--- config.mk ---
export PLATFORM = ihp-sg13g2
export DESIGN_NAME = apb_master_bridge_flat
export DESIGN_NICKNAME = d
export VERILOG_FILES = /design/src/rtl/apb_master_bridge_pkg.sv /design/src/rtl/apb_master_bridge_if.sv /design/src/rtl/apb_master_bridge_addr_decoder.sv /design/src/rtl/apb_master_bridge.sv /design/src/flat_wrapper.sv
export SDC_FILE = /design/constraint.sdc
export NUM_CORES = 1
export LEC_CHECK = 0
export ABC_AREA = 1
export BUFFER_PORTS_ARGS = -buffer_cell sg13g2_buf_2
export CORE_MARGIN = 22
export CORE_UTILIZATION = 47
export CTS_CLUSTER_DIAMETER = 150
export DETAILED_ROUTE_END_ITERATION = 12
export PLACE_DENSITY_LB_ADDON = 0.05
export SKIP_LAST_GASP = 1
export SYNTH_ARGS = -nofsm -noshare
export SYNTH_HDL_FRONTEND = slang
export SYNTH_SLANG_ARGS = --single-unit
--- constraint.sdc ---
create_clock -name pCLK -period 1.58 [get_ports pCLK]
set_clock_uncertainty 0.1 [all_clocks]
set_input_delay 0.316 -clock pCLK [delete_from_list [all_inputs] [get_ports pCLK]]
set_output_delay 0.316 -clock pCLK [all_outputs]
set_load 0.02 [all_outputs]
--- src/rtl/apb_master_bridge_pkg.sv ---
// Shared types, default sizes and helpers for the APB master bridge.
package apb_master_bridge_pkg;

    typedef enum logic [1:0] {
        APB_IDLE   = 2'd0,
        APB_SETUP  = 2'd1,
        APB_ACCESS = 2'd2
    } apb_state_e;

    localparam int unsigned APB_DEF_DW      = 32;
    localparam int unsigned APB_DEF_AW      = 32;
    localparam int unsigned APB_DEF_NSLV    = 4;
    localparam int unsigned APB_DEF_SLV_LSB = 12;
    localparam int unsigned APB_DEF_TIMEOUT = 16;

    // Index/counter width that never collapses to zero bits.
    function automatic int unsigned clog2_min1(input int unsigned n);
        return (n <= 32'd2) ? 32'd1 : $clog2(n);
    endfunction

endpackage

--- src/rtl/apb_master_bridge_if.sv ---
// Request/response channel plus shared APB bus seen by the bridge (master) and its environment.
interface apb_master_bridge_if #(
    parameter int unsigned DW   = 32,
    parameter int unsigned AW   = 32,
    parameter int unsigned NSLV = 4
) ();

    logic                 req_valid;
    logic                 req_ready;
    logic                 req_write;
    logic [AW-1:0]        req_addr;
    logic [DW-1:0]        req_wdata;
    logic                 rsp_valid;
    logic [DW-1:0]        rsp_rdata;
    logic                 rsp_err;
    logic [AW-1:0]        pADDR;
    logic [NSLV-1:0]      pSEL;
    logic                 pENABLE;
    logic                 pWRITE;
    logic [DW-1:0]        pWDATA;
    logic [NSLV*DW-1:0]   pRDATA;
    logic [NSLV-1:0]      pREADY;
    logic [NSLV-1:0]      pSLVERR;

    modport master (
        input  req_valid, req_write, req_addr, req_wdata, pRDATA, pREADY, pSLVERR,
        output req_ready, rsp_valid, rsp_rdata, rsp_err, pADDR, pSEL, pENABLE, pWRITE, pWDATA
    );

    modport slave (
        output req_valid, req_write, req_addr, req_wdata, pRDATA, pREADY, pSLVERR,
        input  req_ready, rsp_valid, rsp_rdata, rsp_err, pADDR, pSEL, pENABLE, pWRITE, pWDATA
    );

endinterface

--- src/rtl/apb_master_bridge_addr_decoder.sv ---
// Extracts the slave index field from a byte address and flags whether it names a real slave.
module apb_master_bridge_addr_decoder #(
    parameter int unsigned AW      = 32,
    parameter int unsigned NSLV    = 4,
    parameter int unsigned SLV_LSB = 12,
    parameter int unsigned SW      = 2
) (
    input  logic [AW-1:0] i_addr,
    output logic [SW-1:0] o_idx,
    output logic          o_hit
);

    logic w_unused_addr;

    assign o_idx = i_addr[SLV_LSB +: SW];
    assign o_hit = ({1'b0, o_idx} < (SW + 1)'(NSLV));

    // Only the index field matters; the rest of the address is deliberately ignored.
    assign w_unused_addr = ^i_addr;

endmodule

--- src/rtl/apb_master_bridge.sv ---
// APB master bridge: turns a valid/ready request into APB SETUP/ACCESS transfers towards NSLV
// slaves, muxes the selected slave's reply back and aborts transfers that wait too long.
module apb_master_bridge
    import apb_master_bridge_pkg::*;
#(
    parameter int unsigned DW      = APB_DEF_DW,
    parameter int unsigned AW      = APB_DEF_AW,
    parameter int unsigned NSLV    = APB_DEF_NSLV,
    parameter int unsigned SLV_LSB = APB_DEF_SLV_LSB,
    parameter int unsigned TIMEOUT = APB_DEF_TIMEOUT
) (
    input logic                 pCLK,
    input logic                 pRESET,
    apb_master_bridge_if.master bus
);

    localparam int unsigned SW = clog2_min1(NSLV);
    localparam int unsigned CW = clog2_min1(TIMEOUT + 1);

    typedef struct packed {
        logic [DW-1:0] rdata;
        logic          err;
    } rsp_t;

    apb_state_e    r_state;
    apb_state_e    w_state_next;
    logic [AW-1:0] r_addr;
    logic [DW-1:0] r_wdata;
    logic          r_write;
    logic [SW-1:0] r_idx;
    logic [CW-1:0] r_wait;
    logic [CW-1:0] w_wait_next;
    logic          r_rsp_valid;
    logic          w_rsp_valid_next;
    rsp_t          r_rsp;
    rsp_t          w_rsp_next;

    logic          w_accept;
    logic          w_hit;
    logic [SW-1:0] w_dec_idx;
    logic          w_sel_ready;
    logic          w_sel_err;
    logic [DW-1:0] w_sel_rdata;
    logic          w_timeout;
    logic [NSLV-1:0] w_psel;

    apb_master_bridge_addr_decoder #(
        .AW      (AW),
        .NSLV    (NSLV),
        .SLV_LSB (SLV_LSB),
        .SW      (SW)
    ) u_addr_decoder (
        .i_addr (bus.req_addr),
        .o_idx  (w_dec_idx),
        .o_hit  (w_hit)
    );

    assign w_sel_ready = bus.pREADY[r_idx];
    assign w_sel_err   = bus.pSLVERR[r_idx];
    assign w_sel_rdata = bus.pRDATA[r_idx*DW +: DW];

    // Fires on the ACCESS cycle whose miss would bring the wait count up to TIMEOUT.
    assign w_timeout = (TIMEOUT != 0) && ((r_wait + 1'b1) == CW'(TIMEOUT));

    always_comb begin
        w_state_next     = r_state;
        w_wait_next      = r_wait;
        w_rsp_valid_next = 1'b0;
        w_rsp_next       = r_rsp;
        w_accept         = 1'b0;
        unique case (r_state)
            APB_IDLE: begin
                if (bus.req_valid) begin
                    if (w_hit) begin
                        w_accept     = 1'b1;
                        w_state_next = APB_SETUP;
                    end else begin
                        w_rsp_valid_next = 1'b1;
                        w_rsp_next.rdata = '0;
                        w_rsp_next.err   = 1'b1;
                    end
                end
            end
            APB_SETUP: begin
                w_wait_next  = '0;
                w_state_next = APB_ACCESS;
            end
            APB_ACCESS: begin
                if (w_sel_ready) begin
                    w_state_next     = APB_IDLE;
                    w_rsp_valid_next = 1'b1;
                    w_rsp_next.rdata = r_write ? '0 : w_sel_rdata;
                    w_rsp_next.err   = w_sel_err;
                end else if (w_timeout) begin
                    w_state_next     = APB_IDLE;
                    w_rsp_valid_next = 1'b1;
                    w_rsp_next.rdata = '0;
                    w_rsp_next.err   = 1'b1;
                end else begin
                    w_wait_next = r_wait + 1'b1;
                end
            end
            default: begin
                w_state_next = APB_IDLE;
            end
        endcase
    end

    always_ff @(posedge pCLK) begin
        if (pRESET) begin
            r_state     <= APB_IDLE;
            r_addr      <= '0;
            r_wdata     <= '0;
            r_write     <= 1'b0;
            r_idx       <= '0;
            r_wait      <= '0;
            r_rsp_valid <= 1'b0;
            r_rsp       <= '0;
        end else begin
            r_state     <= w_state_next;
            r_wait      <= w_wait_next;
            r_rsp_valid <= w_rsp_valid_next;
            r_rsp       <= w_rsp_next;
            // Bus-side address/data only change on an accepted transfer so IDLE never toggles them.
            if (w_accept) begin
                r_addr  <= bus.req_addr;
                r_wdata <= bus.req_wdata;
                r_write <= bus.req_write;
                r_idx   <= w_dec_idx;
            end
        end
    end

    always_comb begin
        w_psel = '0;
        if (r_state != APB_IDLE) begin
            w_psel[r_idx] = 1'b1;
        end
    end

    assign bus.req_ready = (r_state == APB_IDLE);
    assign bus.rsp_valid = r_rsp_valid;
    assign bus.rsp_rdata = r_rsp.rdata;
    assign bus.rsp_err   = r_rsp.err;
    assign bus.pADDR     = r_addr;
    assign bus.pSEL      = w_psel;
    assign bus.pENABLE   = (r_state == APB_ACCESS);
    assign bus.pWRITE    = r_write;
    assign bus.pWDATA    = r_wdata;

endmodule

--- src/flat_wrapper.sv ---
// flat-port wrapper written by rule: the top's interface ports become plain ports
module apb_master_bridge_flat import apb_master_bridge_pkg::*;
#(
    parameter int unsigned DW      = APB_DEF_DW,
    parameter int unsigned AW      = APB_DEF_AW,
    parameter int unsigned NSLV    = APB_DEF_NSLV,
    parameter int unsigned SLV_LSB = APB_DEF_SLV_LSB,
    parameter int unsigned TIMEOUT = APB_DEF_TIMEOUT
)
  (pCLK, pRESET, bus_req_valid, bus_req_write, bus_req_addr, bus_req_wdata, bus_pRDATA, bus_pREADY, bus_pSLVERR, bus_req_ready, bus_rsp_valid, bus_rsp_rdata, bus_rsp_err, bus_pADDR, bus_pSEL, bus_pENABLE, bus_pWRITE, bus_pWDATA);
  apb_master_bridge_if #(.DW(DW), .AW(AW), .NSLV(NSLV)) bus_i ();
  input logic pCLK;
  input logic pRESET;
  input wire logic [$bits(bus_i.req_valid)-1:0] bus_req_valid;
  input wire logic [$bits(bus_i.req_write)-1:0] bus_req_write;
  input wire logic [$bits(bus_i.req_addr)-1:0] bus_req_addr;
  input wire logic [$bits(bus_i.req_wdata)-1:0] bus_req_wdata;
  input wire logic [$bits(bus_i.pRDATA)-1:0] bus_pRDATA;
  input wire logic [$bits(bus_i.pREADY)-1:0] bus_pREADY;
  input wire logic [$bits(bus_i.pSLVERR)-1:0] bus_pSLVERR;
  output wire logic [$bits(bus_i.req_ready)-1:0] bus_req_ready;
  output wire logic [$bits(bus_i.rsp_valid)-1:0] bus_rsp_valid;
  output wire logic [$bits(bus_i.rsp_rdata)-1:0] bus_rsp_rdata;
  output wire logic [$bits(bus_i.rsp_err)-1:0] bus_rsp_err;
  output wire logic [$bits(bus_i.pADDR)-1:0] bus_pADDR;
  output wire logic [$bits(bus_i.pSEL)-1:0] bus_pSEL;
  output wire logic [$bits(bus_i.pENABLE)-1:0] bus_pENABLE;
  output wire logic [$bits(bus_i.pWRITE)-1:0] bus_pWRITE;
  output wire logic [$bits(bus_i.pWDATA)-1:0] bus_pWDATA;
  assign bus_i.req_valid = bus_req_valid;
  assign bus_i.req_write = bus_req_write;
  assign bus_i.req_addr = bus_req_addr;
  assign bus_i.req_wdata = bus_req_wdata;
  assign bus_i.pRDATA = bus_pRDATA;
  assign bus_i.pREADY = bus_pREADY;
  assign bus_i.pSLVERR = bus_pSLVERR;
  assign bus_req_ready = bus_i.req_ready;
  assign bus_rsp_valid = bus_i.rsp_valid;
  assign bus_rsp_rdata = bus_i.rsp_rdata;
  assign bus_rsp_err = bus_i.rsp_err;
  assign bus_pADDR = bus_i.pADDR;
  assign bus_pSEL = bus_i.pSEL;
  assign bus_pENABLE = bus_i.pENABLE;
  assign bus_pWRITE = bus_i.pWRITE;
  assign bus_pWDATA = bus_i.pWDATA;
  apb_master_bridge #(.DW(DW), .AW(AW), .NSLV(NSLV), .SLV_LSB(SLV_LSB), .TIMEOUT(TIMEOUT)) u_core (.pCLK(pCLK), .pRESET(pRESET), .bus(bus_i));
endmodule
--- ihp-sg13g2_excerpts/config.mk ---
# Some lines of ihp-sg13g2/config.mk
# The design's config.mk overrides what is set with ?=.
export DONT_USE_CELLS += \
sg13g2_lgcp_1 \
sg13g2_sighold \
sg13g2_slgcp_1 \
sg13g2_dfrbp_2
export CORE_MARGIN ?= 17.5
export PLACE_DENSITY ?= 0.65
export MIN_ROUTING_LAYER    ?= Metal2
export MAX_ROUTING_LAYER    ?= Metal5
--- ihp-sg13g2_excerpts/tech.lef ---
# Some lines of ihp-sg13g2/lef/sg13g2_tech.lef
LAYER Metal1
  TYPE ROUTING ;
  DIRECTION HORIZONTAL ;
  PITCH 0.42 ;
  WIDTH 0.16 ;
END Metal1
LAYER Metal2
  TYPE ROUTING ;
  DIRECTION VERTICAL ;
  PITCH 0.48 ;
  WIDTH 0.20 ;
END Metal2
LAYER Metal3
  TYPE ROUTING ;
  DIRECTION HORIZONTAL ;
  PITCH 0.42 ;
  WIDTH 0.20 ;
END Metal3
LAYER Metal4
  TYPE ROUTING ;
  DIRECTION VERTICAL ;
  PITCH 0.48 ;
  WIDTH 0.20 ;
END Metal4
LAYER Metal5
  TYPE ROUTING ;
  DIRECTION HORIZONTAL ;
  PITCH 0.42 ;
  WIDTH 0.20 ;
END Metal5
# Some lines of ihp-sg13g2/lef/sg13g2_stdcell.lef
SITE CoreSite
  CLASS CORE ;
  SIZE 0.48 BY 3.78 ;
END CoreSite
--- ihp-sg13g2_excerpts/setRC.tcl ---
# Some lines of ihp-sg13g2/setRC.tcl
# Resistance in kohm and capacitance in pF, per um of wire. Final timing uses extracted values instead.
set_layer_rc -layer Metal2 -resistance 2.53519E-03 -capacitance 1.69121E-04
set_layer_rc -layer Metal3 -resistance 1.54329E-03 -capacitance 1.82832E-04
set_layer_rc -layer Metal4 -resistance 6.31424E-04 -capacitance 1.66454E-04
set_layer_rc -layer Metal5 -resistance 6.84051E-04 -capacitance 8.57431E-05
set_wire_rc -signal -resistance 2.07259E-03 -capacitance 1.73072E-04
set_wire_rc -clock -resistance 2.48603E-03 -capacitance 1.44812E-04
--- ihp-sg13g2_excerpts/cells.lib ---
/* Excerpt of the cell library that the flow read, with its values unchanged. It holds, for a
   selection of cell families, the type with the most total area after synthesis of run 1. It also
   covers part of the worst setup path after layout of run 1. Delay tables are given for some arcs
   of that path, cut to the rows and columns near its slews and loads. The other tables are samples,
   cut to their first index points. Other cells, attributes and tables are omitted. */
/* ihp-sg13g2/lib/sg13g2_stdcell_typ_1p20V_25C.lib */
library (sg13g2_stdcell_typ_1p20V_25C) {
  delay_model : table_lookup;
  capacitive_load_unit (1,pf);
  leakage_power_unit : "1pW";
  time_unit : "1ns";
  voltage_unit : "1V";
  nom_temperature : 25;
  nom_voltage : 1.2;
  operating_conditions (sg13g2_stdcell_typ_1p20V_25C) {
    process : 1;
    temperature : 25;
    voltage : 1.2;
  }
  lu_table_template (TIMING_DELAY_7x7ds1) {
    variable_1 : input_net_transition;
    variable_2 : total_output_net_capacitance;
  }
  power_lut_template (passive_POWER_7x1ds1) {
    variable_1 : input_transition_time;
  }
  cell (sg13g2_a21oi_1) {
    area : 9.072;
    cell_leakage_power : 114.477;
    pin (Y) {
      direction : "output";
      function : "!((A1*A2)+B1)";
    }
    pin (A1) {
      direction : "input";
      capacitance : 0.00301392;
      rise_capacitance : 0.00298592;
      fall_capacitance : 0.00304192;
    }
    pin (A2) {
      direction : "input";
      capacitance : 0.00304949;
      rise_capacitance : 0.00309582;
      fall_capacitance : 0.00300316;
    }
    pin (B1) {
      direction : "input";
      capacitance : 0.00287829;
      rise_capacitance : 0.0029488;
      fall_capacitance : 0.00280779;
    }
  }
  cell (sg13g2_buf_1) {
    area : 7.2576;
    pin (X) {
      direction : "output";
      function : "A";
      timing () {
        related_pin : "A";
        timing_sense : positive_unate;
        timing_type : combinational;
        cell_rise (TIMING_DELAY_7x7ds1) {
          index_1 ("0.0186, 0.0966");
          index_2 ("0.0234, 0.039, 0.0648");
          values ( \
            "0.115315, 0.158891, 0.230819", \
            "0.149228, 0.192875, 0.26469" \
          );
        }
      }
    }
    pin (A) {
      direction : "input";
      capacitance : 0.00226339;
      rise_capacitance : 0.00229273;
      fall_capacitance : 0.00223405;
    }
  }
  cell (sg13g2_buf_2) {
    area : 9.072;
    pin (X) {
      direction : "output";
      function : "A";
      timing () {
        related_pin : "A";
        timing_sense : positive_unate;
        timing_type : combinational;
        cell_rise (TIMING_DELAY_7x7ds1) {
          index_1 ("0.0186, 0.0966");
          index_2 ("0.001, 0.0468");
          values ( \
            "0.0560683, 0.126202", \
            "0.0935084, 0.164723" \
          );
        }
      }
    }
    pin (A) {
      direction : "input";
      capacitance : 0.00261926;
      rise_capacitance : 0.002663;
      fall_capacitance : 0.00257552;
    }
  }
  cell (sg13g2_dfrbpq_1) {
    area : 48.9888;
    cell_leakage_power : 510.516;
    pin (Q) {
      direction : "output";
      function : "IQ";
      timing () {
        related_pin : "CLK";
        timing_sense : non_unate;
        timing_type : rising_edge;
        cell_fall (TIMING_DELAY_7x7ds1) {
          index_1 ("0.0186, 0.0966, 0.174");
          index_2 ("0.001, 0.0234, 0.039");
          values ( \
            "0.154285, 0.209118, 0.243731", \
            "0.191894, 0.246853, 0.281603", \
            "0.217177, 0.272107, 0.306819" \
          );
        }
      }
    }
    pin (CLK) {
      direction : "input";
      capacitance : 0.00276968;
      rise_capacitance : 0.00296935;
      fall_capacitance : 0.00253673;
      internal_power () {
        rise_power (passive_POWER_7x1ds1) {
          index_1 ("0.0186, 0.0966, 0.174");
          values ( \
            "0.0110468, 0.0106605, 0.0106869" \
          );
        }
      }
    }
    pin (D) {
      direction : "input";
      capacitance : 0.00141962;
      rise_capacitance : 0.00140953;
      fall_capacitance : 0.00142972;
    }
    pin (RESET_B) {
      direction : "input";
      capacitance : 0.00508666;
      rise_capacitance : 0.00509659;
      fall_capacitance : 0.00507838;
    }
    ff (IQ,IQN) {
      clear : "RESET_B'";
      clocked_on : "CLK";
      next_state : "D";
    }
  }
  cell (sg13g2_inv_1) {
    area : 5.4432;
    cell_leakage_power : 63.0032;
    pin (Y) {
      direction : "output";
      function : "!(A)";
    }
    pin (A) {
      direction : "input";
      capacitance : 0.00286745;
      rise_capacitance : 0.0029192;
      fall_capacitance : 0.00281571;
    }
  }
  cell (sg13g2_nor2_2) {
    area : 10.8864;
    pin (Y) {
      direction : "output";
      function : "!(A+B)";
      timing () {
        related_pin : "A";
        timing_sense : negative_unate;
        timing_type : combinational;
        cell_rise (TIMING_DELAY_7x7ds1) {
          index_1 ("0.0966, 0.174");
          index_2 ("0.001, 0.0234");
          values ( \
            "0.0627281, 0.136898", \
            "0.0745904, 0.16073" \
          );
        }
      }
    }
    pin (A) {
      direction : "input";
      capacitance : 0.00580332;
      rise_capacitance : 0.0057576;
      fall_capacitance : 0.00584904;
    }
    pin (B) {
      direction : "input";
      capacitance : 0.00560432;
      rise_capacitance : 0.00575112;
      fall_capacitance : 0.00545751;
    }
  }
  cell (sg13g2_nor2b_1) {
    area : 9.072;
    pin (Y) {
      direction : "output";
      function : "!(A+!B_N)";
      timing () {
        related_pin : "B_N";
        timing_sense : positive_unate;
        timing_type : combinational;
        cell_rise (TIMING_DELAY_7x7ds1) {
          index_1 ("0.0186, 0.0966, 0.174");
          index_2 ("0.001, 0.0234");
          values ( \
            "0.0718906, 0.203199", \
            "0.105429, 0.236985", \
            "0.126989, 0.258726" \
          );
        }
      }
    }
    pin (A) {
      direction : "input";
      capacitance : 0.00292348;
      rise_capacitance : 0.00299738;
      fall_capacitance : 0.00284958;
    }
    pin (B_N) {
      direction : "input";
      capacitance : 0.00226593;
      rise_capacitance : 0.00229613;
      fall_capacitance : 0.00223574;
    }
  }
  cell (sg13g2_o21ai_1) {
    area : 9.072;
    cell_leakage_power : 126.64;
    pin (Y) {
      direction : "output";
      function : "!((A1+A2)*B1)";
    }
    pin (A1) {
      direction : "input";
      capacitance : 0.00337155;
      rise_capacitance : 0.00346418;
      fall_capacitance : 0.00327892;
    }
    pin (A2) {
      direction : "input";
      capacitance : 0.0033406;
      rise_capacitance : 0.00352754;
      fall_capacitance : 0.00315366;
    }
    pin (B1) {
      direction : "input";
      capacitance : 0.00320963;
      rise_capacitance : 0.00329962;
      fall_capacitance : 0.00311964;
    }
  }
}
---- Yosys cells after proc, flatten, opt, wreduce, memory -nomap -nowiden ----
Cells that the tools add are included.
word-level totals
  register bits ........................... 108
  bits in latches ......................... 0
  RAM bits ................................ 0
  memory bits (read-only) ................. 0
  output and inout bits ................... 105
  word-level logic and storage cells ...... 51
  memories ................................ 0
operators by class
  add/sub/neg operators ................... 1
  $mul .................................... 0
  div/mod/pow operators ................... 0
  magnitude comparators ................... 2
  equal/unequal tests ..................... 7
  shift-type cells ........................ 1
  multiplexer cells ....................... 21
  bitwise logic cells ..................... 1
  reductions and logical operators ........ 9
operators with widths
  operator                                                                             number
  128-bit by 8-bit variable part select with 32-bit output                             1
  33-bit two-way mux                                                                   2
  32-bit two-way mux                                                                   1
  5-bit two-way mux                                                                    2
  5-bit case mux with 2 select lines                                                   1
  1-bit two-way mux                                                                    7
  2-bit two-way mux                                                                    3
  2-bit inequality test, second input constant                                         3
  2-bit case mux with 3 select lines                                                   1
  2-bit nonzero test                                                                   3
  5-bit by 1-bit adder with 5-bit output, second input constant                        1
  5-bit equality test, second input constant                                           1
  1-bit binary-select mux with 2-bit select                                            2
  4-bit two-way mux                                                                    1
  2-bit AND reduction                                                                  2
  2-bit by 3-bit < comparator with 1-bit output, second input constant                 1
  3-bit by 1-bit inequality test with 1-bit output, second input constant              1
  3-bit AND reduction                                                                  1
  1-bit demux with 2-bit select                                                        1
  2-bit by 1-bit equality test with 1-bit output, second input constant                1
  2-bit equality test, second input constant                                           1
  2-bit by 1-bit greater-or-equal comparator with 1-bit output, second input constant  1
  2-bit logical NOT                                                                    1
  2-bit OR reduction                                                                   1
  other kinds (2)                                                                      2

---- Depth between registers and ports, before layout ----
Gate-level depths: netlist of run 1.
  depth in word-level cells ............... 5
  gate-level depth with buffers ........... 13
  depth with buffers taken out ............ 9

---- By module ----
From an unflattened synthesis of run 1, not the netlist that was laid out.
unflattened totals
  cell total of the unflattened synthesis .. 653
  area, all modules ....................... 10057.4 µm²
modules (own cells, without submodules)
  module                          times used  cells each  area each (µm²)  seq. area each (µm²)
  apb_master_bridge               1           649         10028.4          5290.8
  apb_master_bridge_addr_decoder  1           4           29.0             0.0

---- Worst setup path after synthesis of run 1 ----
No wires, ideal clock.
  path kind ............................... reg-to-output
  start point ............................. register, netlist name u_core.bus.pADDR[13]
  end point ............................... output bus_pSEL[2]
  arrival time ............................ 0.920 ns
  path slack .............................. 0.244 ns
  cell stages (with the launch flop) ...... 8
  buffers on the path ..................... 3
  cells stage by stage .................... dfrbpq_1 > buf_8 > inv_1 > nor2_1 > buf_1 > buf_1 > inv_1 > nor2_1
RTL lines
  what       line                source
  to (decl)  flat_wrapper.sv:26  output wire logic [$bits(bus_i.pSEL)-1:0] bus_pSEL;

---- Worst setup path in the final report of run 1 ----
  start point ............................. register u_core.r_idx[0]
  end point ............................... output bus_pSEL[0]
on the way
  cells in the longest elaborated chain, start to end .. 5
  elaborated cells on any way between the ends .. 6
  classes of those cells .................. 2 x order compare; 3 x mux; 1 x reduce/logical
RTL lines
  what                                                                                                                                                 line                      source
  from (decl)                                                                                                                                          apb_master_bridge.sv:30   logic [SW-1:0] r_idx;
  from (signal assigned)                                                                                                                               apb_master_bridge.sv:129  r_idx <= w_dec_idx;
  2-bit by 3-bit < comparator with 1-bit output (implied by the code) or 2-bit by 1-bit greater-or-equal comparator with 1-bit output (tied branches)  apb_master_bridge.sv:137  w_psel[r_idx] = 1'b1;
  1-bit logical AND (implied by the code)                                                                                                              apb_master_bridge.sv:137
  1-bit two-way mux (implied by the code)                                                                                                              apb_master_bridge.sv:137
  1-bit demux with 2-bit select *                                                                                                                      apb_master_bridge.sv:137
  4-bit two-way mux *                                                                                                                                  apb_master_bridge.sv:136  if (r_state != APB_IDLE) begin
Every way passes the cells marked *; elsewhere a longest branch is shown, timed or not.

---- Use of the excerpt's cells after synthesis of run 1 ----
cells by type
  cell              number  total area (µm²)
  dfrbpq_1          106     5192.8
  a21oi_1           106     961.6
  o21ai_1           67      607.8
  inv_1             74      402.8
  buf_1             36      261.3
  buf_2             10      90.7
  nor2_2            5       54.4
  nor2b_1           3       27.2
  other types (12)  207     2037.0
  total             614     9635.7

---- Cell delays on the worst setup path of the routed design of run 1 ----
Loads are pin plus wire capacitance. Wire resistance can move a delay away from a plain table lookup.
start of the path
  path kind ............................... reg-to-output
  launch clock arrival .................... 0.2964 ns
arcs
  cell      arc       edges         wire delay to the input (ns)  input slew (ns)  fanout  load (pF)  arc delay (ns)
  dfrbpq_1  CLK -> Q  rise -> fall  0.0000                        0.0288           7       0.0313     0.2313
  nor2_2    A -> Y    fall -> rise  0.0002                        0.1012           2       0.0094     0.0915
  buf_1     A -> X    rise -> rise  0.0001                        0.0628           8       0.0358     0.1690
  nor2b_1   B_N -> Y  rise -> rise  0.0002                        0.1515           1       0.0034     0.1348
  buf_2     A -> X    rise -> rise  0.0000                        0.0572           1       0.0259     0.1126
at the end point
  arrival time ............................ 1.0367 ns
  data required time ...................... 1.1640 ns
  path slack .............................. 0.1273 ns

==> key figures, run 1 <==
Clocking
  • Worst skew pair latency: 300 ps
  • CTS resizes: 0
  • Buffer count from post-CTS setup fixing: 0
  • Clock transition at the registers of the reported paths: 30 ps
  • Root buffer cell: buf_8
  • Max clock buf depth: 2
  • CTS sink cnt: 106
  • CTS Buf Count: 17
  • CTS tree: built
  • H-tree depth: 4
  • Hold bufs inserted after CTS: 0

Cells and area
  • ANT cells: 0
  • Commonest non-fill, non-tap cell in the layout: buf_2
  • Cell area after layout: 0.0143 mm^2
  • Commonest non-fill, non-tap cells in the layout: buf_2 (325), a21oi_1 (106), tiehi (106)
  • Final cell count without fillers: 1085
  • Share of layout cells above drive strength 1: 36.4%
  • Layout area overhead: 48.2%
  • Core Util, Final: 71.4%
  • Final net count: 1285

Timing
  • Period utilization: 91.9%
  • RSZ-0062 raised after global routing: no
  • Crit path time final: 1450 ps
  • FMAX: 688 MHz
  • Hold WS: 115 ps
  • Setup TNS: 0 ps
  • Hold Vio Cnt, Final: 0
  • Worst slew margin: 88.4%
  • Setup violations, final: 0
  • Max-fanout violation count: 1
  • Fin. max-slew vios: 0
  • Worst slew pin tran: 290 ps

Floorplanning
  • Initial core utilization: 48.2%
  • Tap cell count: 0
  • Die Y: 187 um
  • DIE AREA: 0.0350 mm^2
  • Core area: 0.0200 mm^2
  • IO Count: 309
  • FP Rows: 37
  • Die W: 187 um

Run status
  • Status: finished, violations left
  • Violated checks: max-fanout violations

Critical path
  • Critical path, cell by cell: nor2_2 -> buf_1 -> nor2b_1 -> buf_2
  • Crit path kind: flop to output port
  • CP Max Fanout: 8
  • Critical path's slowest cell: dfrbpq_1
  • Worst EP arrival: 1040 ps
  • Worst setup SP type: flop
  • Worst path top cell family by delay: buffers and inverters
  • Required time worst endpoint: 1160 ps
  • CP Buf/Inv Count: 2
  • Slowest stage delay, CP: 230 ps
  • Endpoint class of the critical path: output port

Yosys
  • Register bit total from synthesis: 106
  • Largest cells by area after synthesis: dfrbpq_1 (54%), a21oi_1 (10%), a22oi_1 (7.2%), o21ai_1 (6.3%), inv_1 (4.2%)
  • Syn Std Cell Area: 0.00964 mm^2
  • Cell variety after synth: 20
  • Seq/Total Area, Yosys: 53.9%
  • Biggest area consumer among synthesized cells: dfrbpq_1
  • Area share of the leading cell type in the synthesized netlist: 53.9%
  • Cells after Synth: 614
  • Yosys warns: 1
  • Post-Syn Area per Cell: 15.7 um^2

Place
  • HPWL Detailed: 24900 um
  • Final RePlAce weighted congestion: 0.664
  • I/O Buffers: 308
  • DP Area: 0.0135 mm^2
  • Cells after DPL: 1062

Route
  • Routed Antenna Nets: 0
  • Final WL: 28900 um
  • First-pass DRT Iterations: 5
  • Initial DRC Count: 322
  • Avg Vias per Cell: 5.27
  • Drc violations: 0
  • Vias: 5713
  • Wire per inst: 26.6 um

Power
  • PwrDens: 498 mW/mm^2
  • Maximum vdd drop: 7760 uV
  • Psw: 1.38 mW
  • Combinational power share: 13.2%
  • Int Pwr: 5.74 mW
  • Part of the power in registers: 54.5%
  • Clock network fraction of total power: 32.3%
  • Leak: 449 nW
  • Switching Share: 19.3%

Global routing
  • GR Util Metal2: 27.0%
  • Number of antenna violations at the first check in global routing: 0
  • Largest net degree at the start of global routing: 17
  • Metal3 GRT Util: 17.7%
  • Global-route wire length before repair: 43300 um
  • Grt ovf: 0
  • Vias in the first global route: 5987
  • GRT Total Usage: 10.9%
  • GR peak layer: Metal2
  • Global Route Metal4 Usage: 0.101%

Job
  • MaxCap Viol Count: 0

Hold path
  • Hold WC Path Type: input pin to flop
## synth_stat cells
library cell / number
a21oi_1: 106
a22oi_1: 64
buf_1: 36
buf_2: 10
buf_4: 1
buf_8: 5
dfrbpq_1: 106
inv_1: 74
nand2_1: 47
nand2_2: 34
nand2b_1: 1
nand3_1: 42
nand4_1: 1
nor2_1: 7
nor2_2: 5
nor2b_1: 3
nor2b_2: 1
nor3_1: 3
o21ai_1: 67
tiehi: 1
## worst reg2reg max path, stage by stage, from the launching register on
cell	delay (ps)
dfrbpq_1	230
nor2_2	90
buf_1	170
buf_1	180
buf_1	200
a22oi_1	110
a21oi_1	150
nand2_2	70
nand2_1	40
## area by class of cell
type                            instances  area, um^2
Clock buffer                           17         749
Clock inverter                          6        32.7
Fill cell                             994        5720
Inverter                               74         403
Multi-Input combinational cell        381        3550
Sequential cell                       106        5190
Tie cell                              106         769
Timing Repair Buffer                  395        3590
## cell families after synthesis
family / after synthesis / share of synthesized area (%)
compound gates: 237 / 23.5
flops: 106 / 53.9
other cells: 1 / 0.0753
buf+inv: 126 / 9.21
simple gates: 144 / 13.3
## path summary, 6_finish.rpt
| check | slack [ps] | startpoint | end | depth (start not counted) |
|---|---|---|---|---|
| setup / recovery | 130 | u_core.r_idx[0] | bus_pSEL[0] | 4 |
| hold / removal | 110 | pRESET | u_core.r_state[0] | 2 |
| setup reg to reg | 130 | u_core.r_idx[0] | u_core.bus.rsp_rdata[3] | 8 |
| hold reg to reg | 180 | u_core.bus.pWDATA[0] | u_core.bus.pWDATA[0] | 2 |
## power by group through the flow
stage	logic [mW]	registers [mW]	clock network [mW]
floorplan	0.390	3.99	0
global placement	0.919	3.90	0
detailed placement	0.935	3.91	0
CTS	0.939	3.88	2.34
global route	1.04	3.89	2.43
finish	0.941	3.88	2.30
## registers in the layout, summed over array words and instances (netlist names)
name                  count
u_core.bus.pADDR         31
u_core.bus.pWDATA        32
u_core.bus.pWRITE         1
u_core.bus.rsp_err        1
u_core.bus.rsp_rdata     32
u_core.bus.rsp_valid      1
u_core.r_idx              1
u_core.r_state            2
u_core.r_wait             5
## layer usage
layer | routed length, um | up-vias | share of wire (%)
Metal1 | - | 3021 | -
Metal2 | 14800 | 2553 | 51
Metal3 | 13400 | 137 | 46
Metal4 | 677 | 2 | 2.3
Metal5 | 3 | - | 0.010
## through the flow
step / total power [mW] / setup slack (ps)
5_1_grt: 7.36 / 16.1
6_report: 7.12 / 127
2_1_floorplan: 4.38 / 244
4_1_cts: 7.16 / 67.8
3_3_place_gp: 4.82 / 143
3_5_place_dp: 4.85 / 107
Power figures use the tool's default switching activity.
==> run 2: changes to the inputs <==
CELL_PAD_IN_SITES_DETAIL_PLACEMENT = 1   (was default)
CELL_PAD_IN_SITES_GLOBAL_PLACEMENT = 1   (was default)
CORE_UTILIZATION = 35   (was 47)
==> key figures, run 2 (synthesized netlist as in run 1, its figures left out) <==
Cells and area
  • Commonest non-fill, non-tap cells in the layout: buf_2 (320), a21oi_1 (106), tiehi (106)
  • Final net count: 1290
  • ANT cells: 0
  • Cell area after layout: 0.0143 mm^2
  • Layout area overhead: 48.6%
  • Commonest non-fill, non-tap cell in the layout: buf_2
  • Share of layout cells above drive strength 1: 35.7%
  • Core Util, Final: 53.2%

Route
  • Final WL: 32700 um
  • Wire per inst: 30.0 um
  • First-pass DRT Iterations: 4
  • Initial DRC Count: 260
  • Routed Antenna Nets: 0
  • Avg Vias per Cell: 5.36
  • Drc violations: 0
  • Vias: 5847

Floorplanning
  • DIE AREA: 0.0441 mm^2
  • IO Count: 309
  • FP Rows: 43
  • Die Y: 210 um
  • Tap cell count: 0
  • Initial core utilization: 35.8%
  • Core area: 0.0269 mm^2
  • Die W: 210 um

Global routing
  • Global-route wire length before repair: 47600 um
  • Grt ovf: 0
  • Vias in the first global route: 6266
  • Number of antenna violations at the first check in global routing: 0
  • GRT Total Usage: 9.73%
  • Largest net degree at the start of global routing: 17

Critical path
  • Worst setup SP type: flop
  • Worst EP arrival: 1060 ps
  • Required time worst endpoint: 1160 ps
  • CP Max Fanout: 8
  • Endpoint class of the critical path: output port
  • Crit path kind: flop to output port

Clocking
  • CTS Buf Count: 17
  • Worst skew pair latency: 300 ps
  • Hold bufs inserted after CTS: 0
  • Root buffer cell: buf_8
  • CTS resizes: 1
  • H-tree depth: 4
  • Max clock buf depth: 2
  • CTS tree: built
  • Buffer count from post-CTS setup fixing: 0
  • CTS sink cnt: 106
  • Clock transition at the registers of the reported paths: 30 ps

Power
  • Total power: 7.16 mW
  • Psw: 1.42 mW
  • Clock network fraction of total power: 32.4%
  • Int Pwr: 5.74 mW
  • Combinational power share: 13.5%
  • PwrDens: 500 mW/mm^2
  • Part of the power in registers: 54.2%
  • Switching Share: 19.8%
  • Leak: 760 nW
  • Maximum vdd drop: 4760 uV

Run status
  • Status: finished, violations left
  • Violated checks: max-fanout violations

Place
  • Placement Setup Slack: 66.1 ps
  • I/O Buffers: 308
  • DP Area: 0.0135 mm^2
  • Final RePlAce weighted congestion: 0.638
  • HPWL Detailed: 28400 um

Timing
  • RSZ-0062 raised after global routing: no
  • Period utilization: 93.4%
  • Setup TNS: 0 ps
  • Max-fanout violation count: 1
  • Worst slew pin tran: 237 ps
  • Worst slew margin: 90.5%
  • Setup violations, final: 0
  • FMAX: 677 MHz
  • Hold Vio Cnt, Final: 0
  • Crit path time final: 1480 ps
  • Fin. max-slew vios: 0
  • Setup ws final: 104 ps

Hold path
  • Hold WC Path Type: input pin to flop

Job
  • MaxCap Viol Count: 0
==> run 2: worst max-delay path: stages (launching register included) <==
cell and delay, ps:
dfrbpq_2 240, inv_1 100, nor2_1 110, buf_8 110, inv_1 30, nor2_1 50, buf_2 110
==> run 2: path summary, 6_finish.rpt <==
path,startpoint,to,slack [ps],depth (start not counted)
min,pRESET,u_core.r_wait[3],110,2
max reg2reg,u_core.bus.pADDR[13],u_core.bus.rsp_rdata[16],130,10
min reg2reg,u_core.bus.pWDATA[11],u_core.bus.pWDATA[11],190,2
max,u_core.bus.pADDR[13],bus_pSEL[2],100,6
==> run 2: power by group through the flow <==
stage	clock [mW]	sequential [mW]	combinational, mW
3_5_place_dp	0	3.91	0.964
2_1_floorplan	0	3.99	0.390
4_1_cts	2.37	3.88	0.967
5_1_grt	2.47	3.89	1.06
3_3_place_gp	0	3.91	0.941
6_report	2.32	3.88	0.965
==> run 2: cell type report <==
cell class,instances,area (um^2)
Fill cell,1958,12600
Sequential cell,106,5190
Timing Repair Buffer,400,3630
Multi-Input combinational cell,381,3550
Tie cell,106,769
Clock buffer,17,749
Inverter,74,403
Clock inverter,6,32.7
==> run 2: routing by layer <==
| metal | global-route usage (%) | wire, um |
|---|---|---|
| Metal2 | 23.5 | 16900 |
| Metal3 | 16.2 | 15200 |
| Metal4 | 0 | 491 |
| Metal5 | 0 | 0 |
==> run 2: per-stage QoR <==
stage / hold WS [ps] / cells
floorplan: 181 / 719
global placement: 175 / 1067
detailed placement: 180 / 1067
CTS: 94.6 / 1090
global route: 98.1 / 1090
finish: 108 / 1090
==> run 3: changes to the inputs <==
ABC_AREA = 0   (was 1)
CORE_UTILIZATION = 36   (was 35)
==> key figures, run 3 <==
Place
  • I/O Buffers: 308
  • Final RePlAce weighted congestion: 0.601
  • Cells after DPL: 962
  • DP Area: 0.0133 mm^2
  • HPWL Detailed: 26500 um

Global routing
  • Number of antenna violations at the first check in global routing: 0
  • Metal3 GRT Util: 14.9%
  • GR Util Metal2: 22.5%
  • Grt ovf: 0
  • GR peak layer: Metal2
  • Largest net degree at the start of global routing: 17
  • Global-route wire length before repair: 43900 um
  • GRT Total Usage: 9.16%
  • Vias in the first global route: 5779
  • Global Route Metal4 Usage: 0%

Yosys
  • Most frequent cell after synthesis: nand2_1
  • Mux cell area share after synthesis: 13.3%
  • Main combinational cell family by area after synthesis: simple AND/OR/NAND/NOR gates
  • Area share of the leading cell type in the synthesized netlist: 53.2%
  • Synth cell count leaders: nand2_1 (199), dfrbpq_1 (106), a21oi_1 (68), mux4_1 (34), o21ai_1 (34)
  • Prevailing post-synth register cell: dfrbpq_1
  • Seq/Total Area, Yosys: 53.2%
  • Xor/xnor cell area share of the yosys netlist: 0%
  • Post-Syn Area per Cell: 18.5 um^2
  • Syn Std Cell Area: 0.00976 mm^2
  • Biggest area consumer among synthesized cells: dfrbpq_1
  • Register bit total from synthesis: 106
  • Cell variety after synth: 25
  • Yosys warns: 1
  • Cells after Synth: 526
  • Simple-gate share of the synthesized area: 17.4%
  • Largest cells by area after synthesis: dfrbpq_1 (53%), nand2_1 (15%), mux4_1 (13%), a21oi_1 (6.3%), o21ai_1 (3.2%)
  • Post-synthesis compound-gate area fraction: 10.3%

Hold path
  • Hold Crit Depth: 3
  • Min-Delay Startpoint: bus_req_addr[7]
  • Worst Hold End: u_core.bus.pADDR[7]
  • Hold WC Path Type: input pin to flop

Route
  • Routed Antenna Nets: 0
  • Drc violations: 0
  • Vias: 5052
  • Avg Vias per Cell: 5.13
  • First-pass DRT Iterations: 4
  • Wire per inst: 30.9 um
  • Final WL: 30400 um
  • Initial DRC Count: 175

Critical path
  • R2r startpoint: u_core.bus.pADDR[13]
  • CP Buf/Inv Count: 2
  • CP Max Fanout: 8
  • Crit path kind: flop to flop
  • Capturing point of the worst reg2reg path: u_core.bus.rsp_rdata[3]
  • Critical path's slowest cell: buf_1
  • FF-to-FF path depth: 5
  • Endpoint class of the critical path: flop
  • Required time worst endpoint: 1650 ps
  • Worst setup SP type: flop
  • Worst path top cell family by delay: buffers and inverters
  • R2r setup slk: 120 ps
  • Slowest stage delay, CP: 350 ps
  • Worst EP arrival: 1530 ps
  • Critical path, cell by cell: buf_2 -> buf_1 -> mux4_1 -> nand2_1 -> o21ai_1

Power
  • Total power: 6.95 mW
  • Leak: 776 nW
  • PwrDens: 493 mW/mm^2
  • Maximum vdd drop: 12700 uV

Floorplanning
  • Initial core utilization: 36.6%
  • IO Count: 309
  • DIE AREA: 0.0435 mm^2
  • Core area: 0.0267 mm^2
  • Die W: 209 um
  • Die Y: 209 um
  • FP Rows: 43
  • Tap cell count: 0

Timing
  • Worst slew pin tran: 377 ps
  • Period utilization: 92.3%
  • Max-fanout violation count: 1
  • Crit path time final: 1460 ps
  • FMAX: 686 MHz
  • Hold Vio Cnt, Final: 0
  • Worst slew margin: 85.0%
  • RSZ-0062 raised after global routing: no
  • Fin. max-slew vios: 0
  • Setup violations, final: 0
  • Setup TNS: 0 ps

Cells and area
  • Fill cells: 1864
  • Core Util, Final: 52.8%
  • Share of layout cells above drive strength 1: 34.2%
  • ANT cells: 0
  • Layout area overhead: 44.4%
  • Cell area after layout: 0.0141 mm^2
  • Final cell count without fillers: 985
  • Final net count: 1185
  • Register area: 0.00519 mm^2
  • Area of the multi-input gates: 0.00400 mm^2
  • Commonest non-fill, non-tap cell in the layout: buf_2
  • Commonest non-fill, non-tap cells in the layout: buf_2 (316), nand2_1 (199), dfrbpq_1 (106), tiehi (106), a21oi_1 (68)

Clocking
  • Clock transition at the registers of the reported paths: 30 ps
  • CTS resizes: 0
  • Max clock buf depth: 2
  • CTS tree: built
  • Hold bufs inserted after CTS: 0
  • Root buffer cell: buf_8
  • CTS Buf Count: 17
  • Buffer count from post-CTS setup fixing: 0
  • CTS sink cnt: 106
  • H-tree depth: 4
  • Worst skew pair latency: 300 ps

Job
  • MaxCap Viol Count: 0

Run status
  • Violated checks: max-fanout violations
  • Status: finished, violations left
## run 3: cell count changes in the layout (fill, tap and decap cells not counted), sizes merged, moves of 3 or more
cell   delta
a22oi    -62
a21oi    -37
and4      +3
o21ai    -33
nand2   +118
mux4     +34
nor2      -5
inv      -65
nor3      +4
buf      -26
nand3    -41
## run 3: worst max path at each step
stage | start | to | depth (start not counted)
finish | u_core.bus.pADDR[13] | u_core.bus.rsp_rdata[3] | 5
global route | u_core.bus.pADDR[13] | u_core.bus.rsp_rdata[3] | 5
CTS | u_core.bus.pADDR[13] | u_core.bus.rsp_rdata[3] | 5
detailed placement | bus_pREADY[1] | u_core.bus.rsp_rdata[3] | 7
global placement | bus_pREADY[1] | u_core.bus.rsp_rdata[3] | 7
floorplan | u_core.r_idx[0] | bus_pSEL[1] | 4
## run 3: per-stage QoR
step	hold slack, ps	setup WS, ps
finish	89.3	122
global route	70.6	42.7
CTS	64.4	100
detailed placement	188	81.2
global placement	181	117
floorplan	176	230
## run 3: final cells by class
cell class | instances | area share [%]
Clock buffer | 17 | 5.32
Inverter | 9 | 0.348
Sequential cell | 106 | 36.8
Clock inverter | 6 | 0.232
Multi-Input combinational cell | 367 | 28.4
Timing Repair Buffer | 374 | 23.4
Tie cell | 106 | 5.46
## run 3: kinds of logic after synthesis
logic type | count (synthesis)
other | 1
multiplexers | 34
AND/OR/NAND/NOR | 225
buffers and inverters | 52
flip-flops | 106
AO/OA/AOI/OAI | 108
## run 3: report_power, final
group | switching [mW] | internal, mW | total [mW]
clock | 0.774 | 1.53 | 2.30
sequential | 0.0449 | 3.79 | 3.83
combinational | 0.424 | 0.388 | 0.812
total | 1.24 | 5.70 | 6.95
## run 3: worst reg2reg max path: stages, from the launching register on
cell      delay, ps
dfrbpq_1        220
buf_2           190
buf_1           360
mux4_1          350
nand2_1          60
o21ai_1          50
## run 3: per-layer routing
metal / part of all wire (%) / wire length, um
Metal3: 47 / 14200
Metal4: 0.47 / 143
Metal2: 53 / 16100
Metal5: 0 / 0
